$ cat config.mk
export PLATFORM = asap7
export DESIGN_NAME = period_meter
export DESIGN_NICKNAME = d
export VERILOG_FILES = /design/src/rtl/period_meter.sv
export SDC_FILE = /design/constraint.sdc
export NUM_CORES = 1
export LEC_CHECK = 0
export ABC_CLOCK_PERIOD_IN_PS = 1650
export BUFFER_PORTS_ARGS = -buffer_cell BUFx2_ASAP7_75t_R
export CORE_MARGIN = 1
export CORE_UTILIZATION = 50
export CORNER = WC
export CTS_BUF_LIST = BUFx4_ASAP7_75t_R BUFx8_ASAP7_75t_R
export DETAILED_ROUTE_END_ITERATION = 16
export PLACE_DENSITY = 0.83
export RECOVER_POWER = 25
export SETUP_SLACK_MARGIN = 15.0
export SLEW_MARGIN = 20
export SYNTH_ARGS = -nofsm -noshare
export SYNTH_HDL_FRONTEND = slang
export SYNTH_SLANG_ARGS = --single-unit
$ cat constraint.sdc
# times in ps, capacitances in fF
create_clock -name Clk -period 1650 [get_ports Clk]
set_input_delay 330 -clock Clk [delete_from_list [all_inputs] [get_ports Clk]]
set_output_delay 330 -clock Clk [all_outputs]
set_load 5 [all_outputs]
$ cat src/rtl/period_meter.sv
// Multi-channel period and edge-count meter. Every channel synchronises its
// asynchronous input into the Clk domain and detects the selected edge type.
// It reports the Clk-cycle distance between consecutive qualified edges and
// keeps a wrapping edge tally. All state is clocked by Clk only.
module period_meter #(
  parameter int unsigned CH          = 2,
  parameter int unsigned CNT_W       = 32,
  parameter int unsigned SYNC_STAGES = 2
) (
  input  logic                  Clk,
  input  logic                  Rst,
  input  logic                  En,
  input  logic                  Clr,
  input  logic [1:0]            Mode,
  input  logic [CH-1:0]         Cin,
  output logic [CH*CNT_W-1:0]   T,
  output logic [CH-1:0]         T_vld,
  output logic [CH-1:0]         Ovf,
  output logic [CH*CNT_W-1:0]   M
);

  typedef enum logic [1:0] {
    EDGE_RISE     = 2'b00,
    EDGE_FALL     = 2'b01,
    EDGE_BOTH     = 2'b10,
    EDGE_RISE_ALT = 2'b11
  } edge_mode_e;

  localparam logic [CNT_W-1:0] CNT_MAX = {CNT_W{1'b1}};

  logic [CH-1:0][SYNC_STAGES-1:0] sync_q, sync_d;
  logic [CH-1:0]                  prev_q, prev_d;
  logic [CH-1:0][CNT_W-1:0]       cnt_q, cnt_d;
  logic [CH-1:0][CNT_W-1:0]       t_q, t_d;
  logic [CH-1:0][CNT_W-1:0]       m_q, m_d;
  logic [CH-1:0]                  tvld_q, tvld_d;
  logic [CH-1:0]                  ovf_q, ovf_d;
  logic [CH-1:0]                  armed_q, armed_d;
  edge_mode_e                     mode_q, mode_d;

  logic [CH-1:0]                  s_c, rise_c, fall_c, evt_c;
  logic [CH-1:0][CNT_W-1:0]       cnt_inc_c;
  logic                           mode_chg_c;

  // Synchroniser shift, edge detection and edge-type selection
  always_comb begin
    sync_d = sync_q;
    s_c    = '0;
    for (int i = 0; i < int'(CH); i++) begin
      sync_d[i] = {sync_q[i][SYNC_STAGES-2:0], Cin[i]};
      s_c[i]    = sync_q[i][SYNC_STAGES-1];
    end
    prev_d = s_c;
    rise_c = s_c & ~prev_q;
    fall_c = ~s_c & prev_q;
    mode_d = edge_mode_e'(Mode);
    mode_chg_c = (mode_d != mode_q);
    case (mode_d)
      EDGE_FALL: evt_c = fall_c;
      EDGE_BOTH: evt_c = rise_c | fall_c;
      default:   evt_c = rise_c;
    endcase
  end

  // Saturating increment of each period counter
  always_comb begin
    cnt_inc_c = cnt_q;
    for (int i = 0; i < int'(CH); i++) begin
      if (cnt_q[i] != CNT_MAX) begin
        cnt_inc_c[i] = cnt_q[i] + CNT_W'(1);
      end
    end
  end

  // Per-channel measurement next state: Clr over En over mode change over event
  always_comb begin
    cnt_d   = cnt_q;
    t_d     = t_q;
    m_d     = m_q;
    ovf_d   = ovf_q;
    armed_d = armed_q;
    tvld_d  = '0;
    for (int i = 0; i < int'(CH); i++) begin
      if (Clr) begin
        cnt_d[i]   = '0;
        t_d[i]     = '0;
        m_d[i]     = '0;
        ovf_d[i]   = 1'b0;
        armed_d[i] = 1'b0;
      end else if (!En) begin
        armed_d[i] = 1'b0;
      end else begin
        cnt_d[i] = cnt_inc_c[i];
        if (mode_chg_c) begin
          armed_d[i] = 1'b0;
        end else if (evt_c[i]) begin
          cnt_d[i]   = '0;
          m_d[i]     = m_q[i] + CNT_W'(1);
          armed_d[i] = 1'b1;
          if (armed_q[i]) begin
            // cnt+1 when unsaturated, full scale otherwise
            t_d[i]    = cnt_inc_c[i];
            tvld_d[i] = 1'b1;
          end
        end
        if (cnt_d[i] == CNT_MAX) begin
          ovf_d[i] = 1'b1;
        end
      end
    end
  end

  // State registers with asynchronous active-high reset
  always_ff @(posedge Clk or posedge Rst) begin
    if (Rst) begin
      sync_q  <= '0;
      prev_q  <= '0;
      cnt_q   <= '0;
      t_q     <= '0;
      m_q     <= '0;
      tvld_q  <= '0;
      ovf_q   <= '0;
      armed_q <= '0;
      mode_q  <= EDGE_RISE;
    end else begin
      sync_q  <= sync_d;
      prev_q  <= prev_d;
      cnt_q   <= cnt_d;
      t_q     <= t_d;
      m_q     <= m_d;
      tvld_q  <= tvld_d;
      ovf_q   <= ovf_d;
      armed_q <= armed_d;
      mode_q  <= mode_d;
    end
  end

  assign T     = t_q;
  assign M     = m_q;
  assign T_vld = tvld_q;
  assign Ovf   = ovf_q;

endmodule

* Word-level counts from Yosys, hierarchy flattened
Cells that the tools add are included.
** Storage, ports and cells
- Bits in registers :: 206
- Bits in latches :: 0
- RAM bits :: 0
- ROM bits :: 0
- Output and inout port bits :: 132
- Memories kept :: 0
** Cells by class
- Add/sub/neg operators :: 4
- Multipliers :: 0
- Divide/modulo/power cells :: 0
- $lt $le $gt $ge :: 0
- Equal/unequal tests :: 10
- Shifts and indexed selects :: 0
- Muxes and demuxes :: 57
- Bitwise operators :: 5
- Reductions and logical operators :: 13
** Operators with widths (number)
- two-way mux 32 bit :: 32
- adder 32 x 1 -> 32 bit, second input constant :: 4
- == test 32 bit, second input constant :: 2
- != test 32 bit, second input constant :: 2
- two-way mux 1 bit :: 24
- nonzero test 2 bit :: 7
- != test 4 x 1 -> 1 bit, second input constant :: 2
- AND reduction 4 bit :: 2
- AND reduction 3 bit :: 2
- bitwise AND 2 bit :: 2
- NOT 2 bit :: 2
- one-hot mux 2 bit (2 select lines) :: 1
- AND reduction 2 bit :: 2
- == test 2 x 1 -> 1 bit, second input constant :: 1
- == test 2 bit, second input constant :: 1
- != test 2 bit :: 1
- != test 2 bit, second input constant :: 1
- bitwise OR 2 bit :: 1

* Logic depth before layout (Yosys ltp)
- Depth in word-level cells :: 12
- Depth in mapped cells :: 11

* Worst setup path before layout
No wires, ideal clock.
- Path type :: input-to-reg
- Start point :: input Mode[1]
- End point :: register m_q (netlist bit M[52])
- Library setup time :: 33.3 ps
- Data arrival time :: 795.2 ps
- Setup slack :: 821.5 ps
- Stages :: 11
- Buffers on the path :: 3
- Path through :: INVx1 > OR4x1 > AO21x1 > AO21x1 > BUFx2 > OR5x1 > BUFx2 > OR4x1 > OAI21x1 > OA211x2 > BUFx2
** Between the ends
- Word-level cells in the longest chain between the ends :: 4
- Elaborated cells on any way between the ends :: 7
** Ends and longest elaborated chain
- start: declaration :: line 14 : input logic [1:0] Mode,
- == test 2 bit or == test 2 x 1 -> 1 bit (tied branches) :: line 58 : case (mode_d)
- one-hot mux 2 bit (2 select lines) :: line 58
- nonzero test 2 bit (no line)
- AND reduction 3 bit (no line) *
- end signal: assignment :: line 130 : m_q <= m_d;
- end: declaration :: line 35 : logic [CH-1:0][CNT_W-1:0] m_q, m_d;
Mark *: on every way between the ends. The rest lies on a longest branch, timed or not.
A chain may end at the register's enable or synchronous reset.

==> impl_metrics.ini <==
[layout]
antenna_cells = 0
syn_to_final_growth_pct = 16.6
fillers = 1492
finish.net_count = 1378
seq_area_um2 = 78.1
multi_input_area_um2 = 69.0
final_util_pct = 59.4
drive_gt1_share_pct = 25.6
final-instance-count-excl-fill = 1518

[placement]
dp.final_hpwl_um = 2280
place.gp.congestion = 0.576
dp_cells = 1470
post-place-ws_ps = 724
numPortBuffers = 139

[sta]
finClkSkew_ps = 14.4
setup_viol = 0
relSlewSlack_pct = -158
tns_ps = 0
report.final.slew_viol_count = 133
max_freq_mhz = 1140
setup_slack_ps = 770
finalCritPeriodShare_pct = 53.3
worst_pin_slew_ps = 825
final.min_clock_period_ps = 880
rsz0062_at_grt = no
hold_viol = 0

[floorplan]
initial_utilization_pct = 51.0
num_rows = 65
fp.coreArea_um2 = 313
die_x_um = 19.9
die_h_um = 19.9
io_pins = 140
fp.dieArea_um2 = 394

[clock_tree]
cts-root-buf = BUFx4
cts_tree = done
holdBufCountCts = 0
cts_sinks = 206
path_clk_slew_ps = 22
cts_buffers = 26
ctsHtreeMaxLevel = 1
postCtsResizedCells = 0
ctsLongestPathBuffers = 3
postCtsSetupRepairBufs = 0
clk_latency_ps = 145

[logic_synthesis]
synth_ff_type = DFFASRHQNx1
synthArstFlopShare_pct = 100
synth.distinct_cells = 34
yosys.cell_count.top_type = DFFASRHQNx1
synthTopCellsByArea = DFFASRHQNx1 49%, OAI22x1 9.5%, XNOR2x2 4.8%
synth.largest_area_cell = DFFASRHQNx1
netlist_instances = 1049
synth-seq-cells = 206
synth_top_area_share_pct = 49.0
synth_xor_area_share_pct = 5.85
synthTopCellsByCount = 206 x DFFASRHQNx1, 170 x INVx1, 104 x OAI22x1, 64 x BUFx2, 57 x OR3x1
yosys.area_share.simple_pct = 17.7
synth.yosys.seq_area_share_pct = 49.0
synth_compound_area_share_pct = 19.7
synthAdderAreaFrac_pct = 0
syn_area_um2 = 159
syn_area_per_cell_um2 = 0.152
ys_warn_count = 1
synth_comb_area_leader = compound AO/OA/AOI/OAI gates

[power_and_ir_drop]
p_total_mw = 0.178
powerDensity_nw_per_um2 = 959
peakVddDrop_mv = 0.355
p_leak_nw = 2000

[drt]
vias = 11100
drcViolationCount = 0
ant_nets = 0
drt-pass1-iter-count = 5
wl_m4_um = 326
wl_per_cell_um = 2.05
drt_iter0_markers = 237
wl_m2_um = 1080
wl_um = 3120
via_per_inst = 7.30
m3WireLength_um = 1600

[global_routing]
grt_pass1_wl_um = 4990
grt_usage_pct = 9.48
overflow = 0
grt_pass1_vias = 9922
grt_max_degree = 78

[critical_path]
start_kind = primary input
end_kind = asynchronous set/reset pin
crit_type = in -> async
cp_max_fo = 69
worstPathRequired_ps = 1812
arrival_ps = 1042
worstRegToRegCells = 9

[status]
violations = max-capacitance violations, max-slew violations
status = finished, violations left

[run]
cap_violations = 1

[min_path]
hp-class = reg -> reg
hold_path_depth = 1
## final timing paths
check | slack, ps | start | endpoint
max | 770 | Rst | T[4]$_DFFE_PP0P_
min | 64 | sync_d[1]$_DFF_PP0_ | prev_d[0]$_DFF_PP0_
max reg2reg | 791 | cnt_q[32]$_DFFE_PP0P_ | Ovf[1]$_DFFE_PP0P_
min reg2reg | 64 | sync_d[1]$_DFF_PP0_ | prev_d[0]$_DFF_PP0_
max in group Clk | 791 | cnt_q[32]$_DFFE_PP0P_ | Ovf[1]$_DFFE_PP0P_
min in group asynchronous | 410 | Rst | M[35]$_DFFE_PP0P_
## metal layers
| metal | share of wire [%] | global-route usage (%) |
|---|---|---|
| M7 | 0 | 0 |
| M6 | 0 | 0 |
| M5 | 3.8 | 2.15 |
| M4 | 10 | 2.15 |
| M3 | 51 | 19.9 |
| M2 | 35 | 22.1 |
## worst max-delay path, cell delays in order
cell   delay [ps]
BUFx2          24
INVx1         338
BUFx2         316
## area by class of cell
| class | count | area share [%] |
|---|---|---|
| Clock buffer | 40 | 3.33 |
| Tie cell | 206 | 4.85 |
| Timing Repair Buffer | 153 | 6.42 |
| Tap cell | 130 | 2.04 |
| Inverter | 170 | 4.02 |
| Sequential cell | 206 | 42.0 |
| Multi-Input combinational cell | 607 | 37.1 |
| Clock inverter | 6 | 0.220 |
## registers in the layout, summed over array words and instances (netlist names)
register,count
mode_q,2
armed_q,2
prev_q,2
Ovf,2
M,64
cnt_q,64
prev_d,2
T,64
sync_d,2
T_vld,2
## logic make-up (layout without fill, tap and decap cells)
logic type,Yosys count,after routing
other cells,1,206
xor+xnor,58,58
simple gates,299,299
buf+inv,235,369
flops,206,206
compound gates,250,250
## report_power, final
group          switching, mW  internal, mW
clock network         0.0405        0.0565
registers           0.000963        0.0646
logic                 0.0105       0.00315
total                 0.0520         0.124
## per-stage QoR
step | cell area (um2) | hold WS, ps
after floorplan | 168 | 67.2
after global placement | 178 | 69.4
after detailed placement | 179 | 68.9
after CTS | 186 | 62.9
after global routing | 186 | 63.7
final | 186 | 63.8
## placed cells by master (no fill, tap or decap), drive strengths merged
cell type / synthesis / routed
NOR2: 27 / 27
AND4: 2 / 2
AOI21: 15 / 15
XOR2: 9 / 9
AO22: 10 / 10
NAND3: 3 / 3
AND5: 1 / 1
BUF: 65 / 193
OAI21: 54 / 54
OA211: 7 / 7
NAND2: 25 / 25
AND3: 35 / 35
OR5: 24 / 24
AO211: 2 / 2
OR2: 34 / 34
INV: 170 / 176
OR3: 58 / 58
OAI22: 104 / 104
AO21: 37 / 37
NOR3: 3 / 3
AO31: 1 / 1
AO32: 6 / 6
OR4: 53 / 53
AND2: 34 / 34
TIEHI: 1 / 206
DFFASRHQN: 206 / 206
XNOR2: 49 / 49
OA21: 14 / 14
Power figures use the tool's default switching activity.
